[src/rtl/shift_cmd_sequencer_if.sv]
// Command / result handshake bundle for shift_cmd_sequencer.
// master: the command producer and result consumer; slave: the sequencer.
interface shift_cmd_sequencer_if #(
  parameter int DW = 8,
  parameter int SW = 3
);
  logic          cmd_valid;
  logic          cmd_ready;
  logic [DW-1:0] cmd_data;
  logic [SW-1:0] cmd_shamt;
  logic          cmd_dir;
  logic          res_valid;
  logic          res_ready;
  logic [DW-1:0] res_data;

  modport master (
    output cmd_valid, cmd_data, cmd_shamt, cmd_dir, res_ready,
    input  cmd_ready, res_valid, res_data
  );

  modport slave (
    input  cmd_valid, cmd_data, cmd_shamt, cmd_dir, res_ready,
    output cmd_ready, res_valid, res_data
  );
endinterface

[src/rtl/shift_cmd_sequencer.sv]
// Upstream feeder for the barrel shifter: buffers rotate commands in a FIFO,
// drives the shifter load/shift/capture sequence one command at a time and
// presents each captured result on a valid/ready port.
// Optional build macro SHIFT_SEQ_SELFCHECK_EN adds a reference rotate model
// that flags a mismatching shifter output on the sticky chk_err output.
module shift_cmd_sequencer #(
  parameter int DW         = 8,
  parameter int SW         = 3,
  parameter int FIFO_DEPTH = 4,
  parameter int SHIFT_LAT  = 1
) (
  input  logic                          clk,
  input  logic                          rst_n,
  shift_cmd_sequencer_if.slave          bus,
  output logic [DW-1:0]                 sh_i,
  output logic [SW-1:0]                 sh_s,
  output logic [1:0]                    sh_c,
  input  logic [DW-1:0]                 sh_o,
  output logic                          busy,
  output logic [$clog2(FIFO_DEPTH):0]   fifo_level,
  output logic                          chk_err
);

  localparam int AW = $clog2(FIFO_DEPTH);
  localparam int LW = AW + 1;
  localparam int CW = (SHIFT_LAT > 1) ? $clog2(SHIFT_LAT) : 1;
  localparam int EW = DW + SW + 1;

  localparam logic [2:0] S_IDLE  = 3'd0;
  localparam logic [2:0] S_LOAD  = 3'd1;
  localparam logic [2:0] S_SHIFT = 3'd2;
  localparam logic [2:0] S_CAPT  = 3'd3;
  localparam logic [2:0] S_HOLD  = 3'd4;

  logic [EW-1:0] mem_q [FIFO_DEPTH];
  logic [AW-1:0] wr_ptr_q, wr_ptr_d, rd_ptr_q, rd_ptr_d;
  logic [LW-1:0] level_q, level_d;
  logic [2:0]    state_q, state_d;
  logic [DW-1:0] wdata_q, wdata_d;
  logic [SW-1:0] wshamt_q, wshamt_d;
  logic          wdir_q, wdir_d;
  logic [CW-1:0] cnt_q, cnt_d;
  logic          res_valid_q, res_valid_d;
  logic [DW-1:0] res_data_q, res_data_d;
  logic          push, pop, full, empty;

  assign full  = (level_q == LW'(FIFO_DEPTH));
  assign empty = (level_q == '0);
  // cmd_ready depends only on registered occupancy, never on a same-cycle pop
  assign push  = bus.cmd_valid && !full;

  // FIFO storage: payload only, no reset needed
  always_ff @(posedge clk) begin
    if (push) mem_q[wr_ptr_q] <= {bus.cmd_dir, bus.cmd_shamt, bus.cmd_data};
  end

  // FIFO pointer and occupancy update; pointers wrap at the power-of-2 depth
  always_comb begin
    wr_ptr_d = wr_ptr_q;
    rd_ptr_d = rd_ptr_q;
    level_d  = level_q;
    if (push) wr_ptr_d = wr_ptr_q + AW'(1);
    if (pop)  rd_ptr_d = rd_ptr_q + AW'(1);
    case ({push, pop})
      2'b10:   level_d = level_q + LW'(1);
      2'b01:   level_d = level_q - LW'(1);
      default: level_d = level_q;
    endcase
  end

  // Sequencer: pop a command, load, optional shift, wait SHIFT_LAT, hold result
  always_comb begin
    state_d     = state_q;
    wdata_d     = wdata_q;
    wshamt_d    = wshamt_q;
    wdir_d      = wdir_q;
    cnt_d       = cnt_q;
    res_valid_d = res_valid_q;
    res_data_d  = res_data_q;
    pop         = 1'b0;
    case (state_q)
      S_IDLE: begin
        if (!empty) begin
          pop     = 1'b1;
          state_d = S_LOAD;
        end
      end
      S_LOAD: begin
        cnt_d   = '0;
        state_d = (wshamt_q == '0) ? S_CAPT : S_SHIFT;
      end
      S_SHIFT: begin
        cnt_d   = '0;
        state_d = S_CAPT;
      end
      S_CAPT: begin
        if (cnt_q == CW'(SHIFT_LAT - 1)) begin
          res_data_d  = sh_o;
          res_valid_d = 1'b1;
          state_d     = S_HOLD;
        end else begin
          cnt_d = cnt_q + CW'(1);
        end
      end
      S_HOLD: begin
        if (bus.res_ready) begin
          res_valid_d = 1'b0;
          if (!empty) begin
            pop     = 1'b1;
            state_d = S_LOAD;
          end else begin
            state_d = S_IDLE;
          end
        end
      end
      default: state_d = S_IDLE;
    endcase
    if (pop) {wdir_d, wshamt_d, wdata_d} = mem_q[rd_ptr_q];
  end

  // Control and working registers; reset drops in-flight and queued commands
  always_ff @(posedge clk or negedge rst_n) begin
    if (!rst_n) begin
      wr_ptr_q    <= '0;
      rd_ptr_q    <= '0;
      level_q     <= '0;
      state_q     <= S_IDLE;
      wdata_q     <= '0;
      wshamt_q    <= '0;
      wdir_q      <= 1'b0;
      cnt_q       <= '0;
      res_valid_q <= 1'b0;
      res_data_q  <= '0;
    end else begin
      wr_ptr_q    <= wr_ptr_d;
      rd_ptr_q    <= rd_ptr_d;
      level_q     <= level_d;
      state_q     <= state_d;
      wdata_q     <= wdata_d;
      wshamt_q    <= wshamt_d;
      wdir_q      <= wdir_d;
      cnt_q       <= cnt_d;
      res_valid_q <= res_valid_d;
      res_data_q  <= res_data_d;
    end
  end

  // Shifter control decode from the current state
  always_comb begin
    sh_c = 2'b00;
    case (state_q)
      S_LOAD:  sh_c = 2'b11;
      S_SHIFT: sh_c = wdir_q ? 2'b10 : 2'b01;
      default: sh_c = 2'b00;
    endcase
  end

  assign sh_i          = wdata_q;
  assign sh_s          = wshamt_q;
  assign busy          = (state_q != S_IDLE);
  assign fifo_level    = level_q;
  assign bus.cmd_ready = !full;
  assign bus.res_valid = res_valid_q;
  assign bus.res_data  = res_data_q;

`ifdef SHIFT_SEQ_SELFCHECK_EN
  logic chk_err_q, chk_err_d;

  function automatic logic [DW-1:0] rot_ref(input logic [DW-1:0] d,
                                            input logic [SW-1:0] s,
                                            input logic          left);
    logic [2*DW-1:0] t;
    t = left ? ({d, d} << s) : ({d, d} >> s);
    return left ? t[2*DW-1:DW] : t[DW-1:0];
  endfunction

  // Compare the shifter output with the reference rotate on the capture edge
  always_comb begin
    chk_err_d = chk_err_q;
    if (state_q == S_CAPT && cnt_q == CW'(SHIFT_LAT - 1) &&
        sh_o != rot_ref(wdata_q, wshamt_q, wdir_q))
      chk_err_d = 1'b1;
  end

  // Sticky error flag, cleared only by reset
  always_ff @(posedge clk or negedge rst_n) begin
    if (!rst_n) chk_err_q <= 1'b0;
    else        chk_err_q <= chk_err_d;
  end

  assign chk_err = chk_err_q;
`else
  assign chk_err = 1'b0;
`endif

endmodule

[src/flat_wrapper.sv]
// flat-port wrapper written by rule: the top's interface ports become plain ports
module shift_cmd_sequencer_flat 
#(
  parameter int DW         = 8,
  parameter int SW         = 3,
  parameter int FIFO_DEPTH = 4,
  parameter int SHIFT_LAT  = 1
)
  (clk, rst_n, sh_i, sh_s, sh_c, sh_o, busy, fifo_level, chk_err, bus_cmd_valid, bus_cmd_data, bus_cmd_shamt, bus_cmd_dir, bus_res_ready, bus_cmd_ready, bus_res_valid, bus_res_data);
  shift_cmd_sequencer_if #(.DW(DW), .SW(SW)) bus_i ();
  input  logic clk;
  input  logic rst_n;
  output logic [DW-1:0] sh_i;
  output logic [SW-1:0] sh_s;
  output logic [1:0] sh_c;
  input  logic [DW-1:0] sh_o;
  output logic busy;
  output logic [$clog2(FIFO_DEPTH):0] fifo_level;
  output logic chk_err;
  input wire logic [$bits(bus_i.cmd_valid)-1:0] bus_cmd_valid;
  input wire logic [$bits(bus_i.cmd_data)-1:0] bus_cmd_data;
  input wire logic [$bits(bus_i.cmd_shamt)-1:0] bus_cmd_shamt;
  input wire logic [$bits(bus_i.cmd_dir)-1:0] bus_cmd_dir;
  input wire logic [$bits(bus_i.res_ready)-1:0] bus_res_ready;
  output wire logic [$bits(bus_i.cmd_ready)-1:0] bus_cmd_ready;
  output wire logic [$bits(bus_i.res_valid)-1:0] bus_res_valid;
  output wire logic [$bits(bus_i.res_data)-1:0] bus_res_data;
  assign bus_i.cmd_valid = bus_cmd_valid;
  assign bus_i.cmd_data = bus_cmd_data;
  assign bus_i.cmd_shamt = bus_cmd_shamt;
  assign bus_i.cmd_dir = bus_cmd_dir;
  assign bus_i.res_ready = bus_res_ready;
  assign bus_cmd_ready = bus_i.cmd_ready;
  assign bus_res_valid = bus_i.res_valid;
  assign bus_res_data = bus_i.res_data;
  shift_cmd_sequencer #(.DW(DW), .SW(SW), .FIFO_DEPTH(FIFO_DEPTH), .SHIFT_LAT(SHIFT_LAT)) u_core (.clk(clk), .rst_n(rst_n), .bus(bus_i), .sh_i(sh_i), .sh_s(sh_s), .sh_c(sh_c), .sh_o(sh_o), .busy(busy), .fifo_level(fifo_level), .chk_err(chk_err));
endmodule
[config.mk]
export PLATFORM = asap7
export DESIGN_NAME = shift_cmd_sequencer_flat
export DESIGN_NICKNAME = d
export VERILOG_FILES = /design/src/rtl/shift_cmd_sequencer_if.sv /design/src/rtl/shift_cmd_sequencer.sv /design/src/flat_wrapper.sv
export SDC_FILE = /design/constraint.sdc
export NUM_CORES = 1
export LEC_CHECK = 0
export BUFFER_PORTS_ARGS = -buffer_cell BUFx4_ASAP7_75t_R
export CAP_MARGIN = 20
export CELL_PAD_IN_SITES_DETAIL_PLACEMENT = 1
export CELL_PAD_IN_SITES_GLOBAL_PLACEMENT = 1
export CORE_MARGIN = 0.5
export CORE_UTILIZATION = 50
export CORNER = TC
export DETAILED_ROUTE_END_ITERATION = 12
export PLACE_DENSITY_LB_ADDON = 0.08
export SLEW_MARGIN = 20
export SYNTH_ARGS = -nofsm -noshare
export SYNTH_HDL_FRONTEND = slang
export SYNTH_SLANG_ARGS = --single-unit
[constraint.sdc]
# times in ps, capacitances in fF
create_clock -name clk -period 760 [get_ports clk]
set_input_delay 190 -clock clk [delete_from_list [all_inputs] [get_ports clk]]
set_output_delay 190 -clock clk [all_outputs]
set_load 0.5 [all_outputs]
* Yosys cells after proc, flatten, opt, wreduce, memory -nomap -nowiden
Memory sizes are Yosys's and may differ from the RTL's. A register that Yosys moved wholly into a read port is not among the register bits.
Index checks and enable logic that the tools add are counted.
** Storage, ports and cells
- Memories kept :: 1
- Logic and storage cells :: 57
- Memory bits (writable) :: 48
- Register bits after elaboration :: 20
** Operators by class
- Reduce and logical (&&, ||, !) cells :: 14
- Bitwise gates (word level) :: 1
- Eq/ne operators :: 10
- $add $sub $neg :: 5
- Mux-type cells :: 19
** Memory list
- u_core.mem_q :: depth 4, width 12, rd ports 1, clocked after Yosys merged registers in 1, wr ports 1, line shift_cmd_sequencer.sv:35 : logic [EW-1:0] mem_q [FIFO_DEPTH];
** Operators with widths (count)
- $pmux W3 S5 :: 1
- $logic_not A3 Y1 :: 3
- $mux W1 :: 9
- $mux W3 :: 3
- $eq A3 B2 Y1 const B :: 2
- $eq A3 B3 Y1 const B :: 2
- $ne A2 B2 Y1 const B :: 3
- $pmux W1 S2 :: 3
- $pmux W3 S2 :: 1
- $reduce_and A3 Y1 :: 2
- $reduce_bool A2 Y1 :: 3
- $add A2 B1 Y2 const B :: 2
- $pmux W2 S2 :: 1
- $add A3 B1 Y3 const B :: 1
- $eq A3 B1 Y1 const B :: 1
- $reduce_bool A3 Y1 :: 1
- $sub A3 B1 Y3 const B :: 1
- $eq A2 B1 Y1 const B :: 1
- $eq A2 B2 Y1 const B :: 1
- $logic_not A1 Y1 :: 2
- $mux W2 :: 1
- $reduce_and A2 Y1 :: 1
- $reduce_or A2 Y1 :: 1
- $add A1 B1 Y1 const B :: 1
- other kinds (2) :: 2

* Depth between registers and ports, before layout
Gate-level depths: netlist (run 1).
- Depth after elaboration :: 6
- Gate-level depth with buffers :: 7
- Gate-level depth less buffers :: 4

* Least setup slack after synthesis (run 1)
No wires, ideal clock.
- Path type :: input to register
- Start :: input bus_res_ready
- End :: register u_core.wdata_q[0], in the netlist u_core.sh_i[0], read port of u_core.mem_q
- Data required time :: 741.2 ps
- Setup time :: 18.8 ps
- Path slack :: 408.7 ps
- Stages :: 6
- Data arrival time :: 332.5 ps
- Cell sequence :: OA211x2 -> BUFx6f -> NAND2x1 -> BUFx2 -> OR3x1 -> OA21x2
** On the way
- Cells in the longest elaborated chain, start to end :: 2
** RTL lines
- start, declared :: line flat_wrapper.sv:24 : input wire logic [$bits(bus_i.res_ready)-1:0] bus_res_ready;
- $mux W1 :: line shift_cmd_sequencer.sv:106 : if (bus.res_ready) begin
- $pmux W1 S2 :: line shift_cmd_sequencer.sv:81 : case (state_q)
- end, declared :: line shift_cmd_sequencer.sv:39 : logic [DW-1:0] wdata_q, wdata_d;
No other way between the ends.
A chain may end at the register's enable or synchronous reset.

* Final worst setup path (run 1)
- Start :: register u_core.level_q[0], in the netlist u_core.fifo_level[0]
- End :: output bus_cmd_ready
** On the way
- Cells in the longest elaborated chain, start to end :: 2
** RTL lines
- start, declared :: line shift_cmd_sequencer.sv:37 : logic [LW-1:0] level_q, level_d;
- start signal, assigned :: line shift_cmd_sequencer.sv:137 : level_q <= level_d;
- $eq A3 B3 Y1 :: line shift_cmd_sequencer.sv:47 : assign full = (level_q == LW'(FIFO_DEPTH));
- $logic_not A1 Y1 :: line shift_cmd_sequencer.sv:162 : assign bus.cmd_ready = !full;
- end, declared :: line flat_wrapper.sv:25 : output wire logic [$bits(bus_i.cmd_ready)-1:0] bus_cmd_ready;
No other way between the ends.

==> results of run 1 <==
==> layout make-up <==
cell class / count / area [µm²] / area share
flip-flops and latches: 79 / 25.7 / 0.416
clock inverters: 2 / 0.146 / 0.00235
clock buffers: 14 / 1.22 / 0.0198
well taps: 76 / 2.22 / 0.0358
tie cells: 32 / 1.40 / 0.0226
repair buffers: 51 / 5.19 / 0.0838
multi-input cells: 244 / 23.0 / 0.372
inverters: 68 / 2.97 / 0.0480
==> cell usage in the layout, fill, tap and decap left out, types with 2 or more instances in the layout <==
master / n
AND2x2: 13
AND3x1: 30
AO21x1: 62
BUFx2: 9
BUFx4: 51
BUFx4f: 4
DFFASRHQNx1: 31
DFFHQNx1: 48
INVx1: 68
INVx3: 2
NAND2x1: 30
NOR2x1: 29
OA211x2: 32
OA21x2: 23
OR2x2: 2
OR3x1: 16
TIEHIx1: 31
XNOR2x2: 3
==> power by group through the flow <==
stage | clock network [mW] | logic [mW] | registers (mW)
global placement | 0 | 0.316 | 0.283
detailed placement | 0 | 0.321 | 0.284
floorplan | 0 | 0.286 | 0.266
finish | 0.0661 | 0.321 | 0.278
CTS | 0.0672 | 0.323 | 0.278
global route | 0.0708 | 0.339 | 0.283
==> per-layer routing <==
layer / global-route usage / share of wire / up-vias
M7: 0 / 0 / -
M6: 0 / 0 / 0
M5: 0.0376 / 0.034 / 0
M4: 0.0235 / 0.056 / 45
M3: 0.195 / 0.49 / 146
M2: 0.228 / 0.42 / 2019
M1: - / - / 1464
==> registers in the layout (all words and copies together) (netlist names) <==
name                  count
u_core.mem_q             48
u_core.bus.res_data       8
u_core.sh_i               8
u_core.fifo_level         3
u_core.sh_s               3
u_core.state_q            3
u_core.rd_ptr_q           2
u_core.wr_ptr_q           2
u_core.bus.res_valid      1
u_core.wdir_q             1
==> worst max-delay path by stage <==
| stage | from | to | slack, ps | cells past startpoint |
|---|---|---|---|---|
| final | u_core.fifo_level[0]$_DFFE_PN0P_ | bus_cmd_ready | 300 | 3 |
| after global routing | u_core.fifo_level[0]$_DFFE_PN0P_ | bus_cmd_ready | 285 | 3 |
| after CTS | u_core.fifo_level[0]$_DFFE_PN0P_ | bus_cmd_ready | 298 | 3 |
| after detailed placement | bus_res_ready | u_core.fifo_level[0]$_DFFE_PN0P_ | 360 | 5 |
| after global placement | bus_res_ready | u_core.fifo_level[0]$_DFFE_PN0P_ | 362 | 5 |
| after floorplan | bus_res_ready | u_core.sh_i[0]$_DFFE_PN0P_ | 409 | 6 |
==> cell families after synthesis <==
group                     after synthesis
AOI/OAI and AO/OA                     118
xor gates and xnor gates                3
buffers and inverters                  96
DFF                                    79
other                                   2
and+or+nand+nor                       123
==> metrics by stage <==
| stage | power (mW) | instances | instance area (µm²) | hold WS, ps |
|---|---|---|---|---|
| after global routing | 0.693 | 566 | 61.9 | 65.8 |
| after floorplan | 0.552 | 451 | 55.6 | 63.3 |
| final | 0.665 | 566 | 61.9 | 63.9 |
| after detailed placement | 0.606 | 550 | 60.6 | 65.1 |
| after CTS | 0.668 | 566 | 61.9 | 64.2 |
| after global placement | 0.599 | 550 | 60.6 | 64.6 |
==> tightest hold or removal path, cell delays in order, from the launching register on <==
cell and delay, ps:
DFFHQNx1 54, INVx1 10, AO21x1 20
==> impl_metrics.tcl, run 1 <==
set metrics [dict create \
    run_status "finished, final reports clean" \
    fin_crit_sh 0.606 \
    dr_wl_m3_um 497 \
    drive_gt1_frac 0.286 \
    synth_top_flop_cell "DFFHQNx1" \
    p_sw_frac 0.348 \
    clkPwrFrac 0.099 \
    drt_pass1_iterations 3 \
    holdPathEnd "u_core.mem_q[2][11]$_DFFE_PP_" \
    crit_path_end_kind "output pin" \
    gp_congestion 0.534 \
    avgSynthCellArea_um2 0.129 \
    area_growth_pct 14.0 \
    ctsHoldBuffers 0 \
    cts_buffers 9 \
    grt_max_degree 50 \
    synth_seq_cells 79 \
    clk_pin_slew_ps 38 \
    drc 0 \
    p_int_mw 0.433 \
    yosysSeqAreaShare 0.474 \
    tritoncts "built" \
    worst_slack_ps 300 \
    clock_latency_ps 66 \
    r2r_end "u_core.mem_q[1][8]$_DFFE_PP_" \
    required_ps 570 \
    cts_num_sinks 79 \
    num_io_pins 52 \
    synth_common_cells "INVx1 (68), AO21x1 (62), DFFHQNx1 (48)" \
    start_kind "flop" \
    synth_comb_area_leader "compound AO/OA/AOI/OAI gates" \
    pwr-share-comb 0.483 \
    pwr-share-seq 0.418 \
    rows 38 \
    cts_buffer_depth 2 \
    hp-class "flop to flop" \
    crit_chain "NAND2x1 -> OR2x2 -> BUFx4" \
    slew_headroom 0.489 \
    utilization 0.582 \
    die_h_um 11.4 \
    yosys-top-cells-area "DFFHQNx1 (26%), DFFASRHQNx1 (22%), AO21x1 (10%)" \
    yosysMostFrequentCell "INVx1" \
    synth-adder-area-share 0 \
    synth.top_cell.area_share 0.258 \
    crit_type "flop to output pin" \
    wl_m4_um 57 \
    cts_setup_buffers 0 \
    pre_cts_ws_ps 360 \
    rsz0062_at_grt "no" \
    synth_compound_area_frac 0.214 \
    die_area_um2 130 \
    wl_um 1010 \
    drt_iter0_markers 110 \
    cpLargestDelayFamily "flip-flops" \
    synth-simple-area-share 0.201 \
    yosysTopAreaCell "DFFHQNx1" \
    wl_m2_um 420 \
    netSwitchingPower_mw 0.232 \
    grt_overflow 0 \
    yosysWarnings 1 \
    drtAntennaViolNets 0 \
    cp_slowest_cell "DFFASRHQNx1" \
    critPathBufInv 1 \
    worst_pin_slew_ps 163 \
    hold_depth 2 \
    grt_pass1_vias 3559 \
    slew_viol_final 0 \
    fin_skew_ps 6.49 \
    leakagePower_nw 45.3 \
    fillers 794 \
    die_x_um 11.4 \
    critPathMaxStageDelay_ps 97 \
    critPathMaxFanout 9 \
    synth.distinct_cells 23 \
    root_buffer "BUFx2" \
    wire_per_inst_um 1.78 \
    r2r_start "u_core.wr_ptr_q[0]$_DFFE_PN0P_" \
    port_buffers 50 \
    async_reset_ff_frac 0.392 \
    h-tree-depth 3 \
    peakVddDrop_uv 3870 \
    yosys.area_share.xor_xnor 0.00886 \
    vias_per_cell 6.49 \
    cp.arrival_ps 270 \
    cts-resized-gates 0 \
    fmax_ghz 2.17 \
    grt_first_pass_wirelength_um 1680 \
    grt_use_total 0.0985 \
    dp_hpwl_um 704 \
    maxCapViolations 0 \
    worst_r2r_path_depth 3 \
    vias 3674 \
    pwr_density_cell_nw_per_um2 10700 \
    layout.nets 509 \
    initial_core_util 0.510 \
    timing.final.crit_period_ps 460 \
    hp-start "u_core.mem_q[2][11]$_DFFE_PP_" \
    diodes 0 \
    setup_violations 0 \
    setup_tns_ps 0 \
    syn_area_um2 54.3 \
    core_um2 106 \
    hold_viol 0 \
    netlist_instances 421 \
    reg2reg_setup_slack_ps 410 \
]
No activity file was read; power rests on OpenSTA's default activity.
==> run 2, diff against run 1 <==
--- a/config.mk
+++ b/config.mk
@@ -5,12 +5,13 @@
 export SDC_FILE = /design/constraint.sdc
 export NUM_CORES = 1
 export LEC_CHECK = 0
+export ABC_AREA = 1
 export BUFFER_PORTS_ARGS = -buffer_cell BUFx4_ASAP7_75t_R
 export CAP_MARGIN = 20
 export CELL_PAD_IN_SITES_DETAIL_PLACEMENT = 1
 export CELL_PAD_IN_SITES_GLOBAL_PLACEMENT = 1
 export CORE_MARGIN = 0.5
-export CORE_UTILIZATION = 50
+export CORE_UTILIZATION = 43
 export CORNER = TC
 export DETAILED_ROUTE_END_ITERATION = 12
 export PLACE_DENSITY_LB_ADDON = 0.08
==> constraint.sdc (replaced) <==
# times in ps, capacitances in fF
create_clock -name clk -period 389 [get_ports clk]
set_input_delay 97.25 -clock clk [delete_from_list [all_inputs] [get_ports clk]]
set_output_delay 97.25 -clock clk [all_outputs]
set_load 0.5 [all_outputs]
==> run 2 against run 1 <==
  * Wire length grew 4.0%
  * First-iteration DRC count shrank 13%
  * Sequential share of layout area shrank 2.9 points
  * Sequential power grew 99%
  * Clock power grew 120%
  * Global-route usage shrank 1.2 points
  * Die area grew 21%
  * Area after synthesis grew 5.8%
  * Critical path type unchanged
  * Largest cell class is now multi-input gates
==> impl_metrics.tcl, run 2 <==
set metrics [dict create \
    cp_slowest_cell "DFFASRHQNx1" \
    ctsHoldBuffers 0 \
    worst_hold_slack_ps 39.4 \
    maxCapViolations 0 \
    port_buffers 50 \
    pwr_density_cell_nw_per_um2 20700 \
    critPathMaxFanout 4 \
    dr_wl_m3_um 510 \
    largest_reg_flops 48 \
    crit_chain "INVx1 -> OR3x1 -> INVx1 -> AO21x1 -> BUFx4" \
    rows 42 \
    root_buffer "BUFx4" \
    wl_um 1050 \
    diodes 0 \
    cts-resized-gates 0 \
    yosysSeqAreaShare 0.448 \
    pwr-share-comb 0.494 \
    slew_headroom 0.533 \
    cp.arrival_ps 256 \
    fin_cells 579 \
    yosysWarnings 1 \
    fin_skew_ps 4.35 \
    drtAntennaViolNets 0 \
    top_register "u_core.mem_q" \
    num_io_pins 52 \
    required_ps 292 \
    grt_pass1_vias 3593 \
    wire_per_inst_um 1.81 \
    die_x_um 12.6 \
    die_h_um 12.6 \
    start_kind "flop" \
    grt_use_total 0.0864 \
    cts_setup_buffers 0 \
    leakagePower_nw 48.7 \
    netSwitchingPower_mw 0.552 \
    clk_pin_slew_ps 24 \
    dp.cells 563 \
    peakVddDrop_uv 5080 \
    grt_first_pass_wirelength_um 1750 \
    async_reset_ff_frac 0.392 \
    final_common_cell "OAI21x1" \
    drt_iter0_markers 96 \
    tritoncts "built" \
    p_sw_frac 0.401 \
    vias 3631 \
    yosysMostFrequentCell "OAI21x1" \
    synth.distinct_cells 26 \
    timing.final.crit_period_ps 353 \
    hold_viol 0 \
    wl_m4_um 50 \
    hp-class "input port to asynchronous set/reset pin" \
    drive_gt1_frac 0.236 \
    wl_m2_um 462 \
    fin_area_um2 66.6 \
    synth_common_cells "OAI21x1 (70), NOR2x1 (54), AO21x1 (48), DFFHQNx1 (48), INVx1 (46)" \
    clock_latency_ps 64 \
    drc 0 \
    place_area_um2 65.0 \
    crit_path_end_kind "output pin" \
    setup_violations 0 \
    grt_max_degree 32 \
    setup_tns_ps 0 \
    yosys-top-cells-area "DFFHQNx1 (24%), DFFASRHQNx1 (20%), OAI21x1 (14%)" \
    cts_buffers 9 \
    die_area_um2 158 \
    clkPwrFrac 0.105 \
    rsz0062_at_grt "no" \
    power_mw 1.38 \
    core_um2 130 \
    area_growth_pct 15.9 \
    synth_seq_cells 79 \
    synth.top_cell.area_share 0.244 \
    drt_pass1_iterations 2 \
    layout.nets 514 \
    run_status "finished, final reports clean" \
    worst_pin_slew_ps 149 \
    cpMostUsedCell "INVx1" \
    cts_buffer_depth 2 \
    dp_hpwl_um 755 \
    final_cell_mix "OAI21x1 (70), BUFx4 (59), NOR2x1 (54), AO21x1 (48), DFFHQNx1 (48)" \
    yosysTopAreaCell "DFFHQNx1" \
    h-tree-depth 3 \
    pwr-share-seq 0.401 \
    slew_viol_final 0 \
    initial_core_util 0.440 \
    cts_num_sinks 79 \
    fin_crit_sh 0.908 \
    synth_top_flop_cell "DFFHQNx1" \
    pre_cts_ws_ps 72.3 \
    utilization 0.511 \
    critPathMaxStageDelay_ps 74 \
    syn_area_um2 57.4 \
    p_int_mw 0.824 \
    crit_type "flop to output pin" \
    vias_per_cell 6.27 \
    avgSynthCellArea_um2 0.140 \
    fmax_ghz 2.83 \
    gp_congestion 0.512 \
    grt_overflow 0 \
    netlist_instances 411 \
    worst_slack_ps 35.8 \
]
run 2: cell types whose count changed after synthesis, moves of 12 or more:
cell	before	now
AND3x1	30	3
INVx1	68	46
OAI21x1	1	70
OA211x2	32	0
NOR2x1	29	54
AO21x1	62	48
AND2x2	13	1
OR3x1	16	2
NAND2x2	0	13
AOI21x1	0	14
run 2: area by class of cell:
class / instances / area (µm²)
clock buffers: 12 / 1.31
clock inverters: 4 / 0.262
fillers: 886 / 63.8
inverters: 47 / 2.11
multi-input cells: 259 / 27.0
flip-flops and latches: 79 / 25.7
well taps: 84 / 2.45
tie cells: 32 / 1.40
repair buffers: 62 / 6.27
run 2: kinds of logic (layout without fill, tap and decap cells):
group	after synthesis	in the layout	share of synthesized area
AO/OA/AOI/OAI	150	150	0.277
XOR/XNOR	5	5	0.0140
buffers and inverters	71	125	0.0795
flip-flops	79	79	0.448
other	2	32	0.00152
AND/OR/NAND/NOR	104	104	0.179
run 2: layer usage:
metal,global-route usage,vias up,part of all wire
M1,-,1449,-
M4,0.0209,33,0.048
M2,0.206,2032,0.44
M5,0.0286,0,0.024
M6,0,0,0
M7,0,-,0
M3,0.168,117,0.49
run 2: final timing paths:
kind	start	end	slack (ps)	cells past startpoint
max in group asynchronous	rst_n	u_core.wr_ptr_q[0]$_DFFE_PN0P_	317	1
hold / removal	rst_n	u_core.bus.res_data[7]$_DFFE_PN0P_	39	1
hold reg to reg	u_core.mem_q[0][0]$_DFFE_PP_	u_core.mem_q[0][0]$_DFFE_PP_	51	1
min in group clk	u_core.mem_q[0][0]$_DFFE_PP_	u_core.mem_q[0][0]$_DFFE_PP_	51	1
setup reg to reg	u_core.fifo_level[0]$_DFFE_PN0P_	u_core.mem_q[0][6]$_DFFE_PP_	81	7
setup / recovery	u_core.state_q[1]$_DFFE_PN0P_	sh_c[0]	36	5
run 2: power groups by stage:
stage / combinational (mW) / clock, mW / sequential (mW)
finish: 0.679 / 0.145 / 0.552
global route: 0.720 / 0.156 / 0.562
CTS: 0.687 / 0.148 / 0.554
detailed placement: 0.685 / 0 / 0.565
global placement: 0.677 / 0 / 0.561
floorplan: 0.562 / 0 / 0.553
run 2: critical path, delay by kind of cell (launching register included):
family | cells | cell delay (ps)
AOI/OAI and AO/OA | 1 | 19
and+or+nand+nor | 1 | 35
buffers and inverters | 3 | 65
DFF | 1 | 74
==> run 3, diff against run 2 <==
--- a/config.mk
+++ b/config.mk
@@ -14,7 +14,8 @@
 export CORE_UTILIZATION = 43
 export CORNER = TC
 export DETAILED_ROUTE_END_ITERATION = 12
-export PLACE_DENSITY_LB_ADDON = 0.08
+export MAX_ROUTING_LAYER = M5
+export PLACE_DENSITY_LB_ADDON = 0.1
 export SLEW_MARGIN = 20
 export SYNTH_ARGS = -nofsm -noshare
 export SYNTH_HDL_FRONTEND = slang
==> run 3 against run 2 <==
  * Maximum frequency fell by 0.24%
  * Worst hold slack improved by 3.0 ps
  * Clock-buffer cell count rose by 4
  * Design area fell by 0.20%
  * Utilization fell by 0.10 points
  * Critical path type unchanged
  * Largest power group unchanged
==> impl_metrics.tcl, run 3 (same netlist as run 2, synthesis figures left out) <==
set metrics [dict create \
    initial_core_util 0.440 \
    fin_skew_ps 3.93 \
    dp_hpwl_um 717 \
    diodes 0 \
    crit_type "flop to output pin" \
    vias 3572 \
    required_ps 292 \
    fillers 861 \
    cts_setup_buffers 0 \
    grt_overflow 0 \
    dp.cells 560 \
    grt_pass1_vias 3580 \
    rows 42 \
    cts-resized-gates 0 \
    setup_violations 0 \
    clock_latency_ps 64 \
    hp-class "input port to asynchronous set/reset pin" \
    wl_um 1010 \
    die_x_um 12.6 \
    drc 0 \
    cp_slowest_cell "DFFASRHQNx1" \
    clk_pin_slew_ps 24 \
    place_area_um2 64.8 \
    r2r_end "u_core.mem_q[3][10]$_DFFE_PP_" \
    cts_buffer_depth 2 \
    maxCapViolations 0 \
    drtAntennaViolNets 0 \
    drt_pass1_iterations 2 \
    critPathBufInv 3 \
    h-tree-depth 3 \
    crit_chain "INVx1 -> OR3x1 -> INVx1 -> AO21x1 -> BUFx4" \
    r2r_start "u_core.fifo_level[2]$_DFFE_PN0P_" \
    cts_buffers 9 \
    wire_per_inst_um 1.75 \
    top_register "u_core.mem_q" \
    tritoncts "built" \
    critPathMaxFanout 4 \
    multi_input_area_um2 27.0 \
    grt_max_degree 32 \
    setup_tns_ps 0 \
    worst_pin_slew_ps 151 \
    critPathMaxStageDelay_ps 74 \
    run_status "finished, final reports clean" \
    rsz0062_at_grt "no" \
    reg2reg_setup_slack_ps 81 \
    final_cell_mix "OAI21x1 (70), BUFx4 (62), NOR2x1 (54), AO21x1 (48), DFFHQNx1 (48)" \
    die_area_um2 158 \
    cpLargestDelayFamily "flip-flops" \
    layout.nets 511 \
    timing.final.crit_period_ps 354 \
    start_kind "flop" \
    crit_path_end_kind "output pin" \
    fin_area_um2 66.5 \
    ctsHoldBuffers 0 \
    die_h_um 12.6 \
    cts_num_sinks 79 \
    cpMostUsedCell "INVx1" \
    slew_viol_final 0 \
    vias_per_cell 6.20 \
    area_growth_pct 15.7 \
    hold_viol 0 \
    slew_headroom 0.527 \
    port_buffers 50 \
    fin_crit_sh 0.910 \
    grt_first_pass_wirelength_um 1690 \
    seqCellArea_um2 25.7 \
    gp_congestion 0.525 \
    worst_r2r_path_depth 4 \
    core_um2 130 \
    leakagePower_nw 48.5 \
    drt_iter0_markers 41 \
    final_common_cell "OAI21x1" \
    largest_reg_flops 48 \
    root_buffer "BUFx4" \
    power_mw 1.37 \
    pwr_density_cell_nw_per_um2 20600 \
    peakVddDrop_uv 5300 \
    fin_cells 576 \
    cp.arrival_ps 257 \
    num_io_pins 52 \
    grt_use_total 0.109 \
    drive_gt1_frac 0.234 \
    fmax_ghz 2.82 \
]
[run 3: cell count changes in the layout (fill, tap and decap cells not counted), sizes merged]
cell | previous run | this run
BUF | 74 | 75
INV | 51 | 47
[run 3: worst register-to-register path, stage delays in order (launching register included)]
cell	delay, ps
DFFASRHQNx1	90
OAI21x1	55
NOR2x2	45
NAND2x1	85
OAI21x1	25
[run 3: where the power goes]
| group | total (mW) | internal, mW | switching, mW |
|---|---|---|---|
| logic | 0.670 | 0.310 | 0.360 |
| registers | 0.552 | 0.449 | 0.104 |
| clock network | 0.149 | 0.0716 | 0.0778 |
[run 3: cell type report]
cell class	count	share of cell area
Inverter	47	0.0318
Clock buffer	16	0.0248
Tie cell	32	0.0211
Tap cell	84	0.0369
Timing Repair Buffer	59	0.0913
Multi-Input combinational cell	259	0.407
Sequential cell	79	0.387
[run 3: per-stage QoR]
stage	setup slack [ps]	utilization	hold WS, ps
after floorplan	112	-	49.2
after global placement	80.9	0.497	51.2
after detailed placement	77.1	0.497	51.1
after CTS	33.0	0.510	41.9
after global routing	22.7	0.510	40.1
final	35.0	0.510	42.4
[run 3: worst max path at each step]
stage	from	to	slack, ps	cells after the start
6_report	u_core.state_q[1]$_DFFE_PN0P_	sh_c[0]	35	5
5_1_grt	u_core.state_q[1]$_DFFE_PN0P_	sh_c[0]	23	5
4_1_cts	u_core.state_q[1]$_DFFE_PN0P_	sh_c[0]	33	5
3_5_place_dp	bus_cmd_valid	u_core.mem_q[2][8]$_DFFE_PP_	77	8
3_3_place_gp	bus_cmd_valid	u_core.mem_q[2][9]$_DFFE_PP_	81	8
2_1_floorplan	u_core.fifo_level[2]$_DFFE_PN0P_	u_core.sh_s[0]$_DFFE_PN0P_	112	6
[run 3: metal layers]
metal,routed length (µm),up-vias,GRT usage
M1,-,1443,-
M2,434,1974,0.192
M3,491,116,0.163
M4,48,39,0.0234
M5,32,0,0.0325
M6,0,0,-
M7,0,-,-
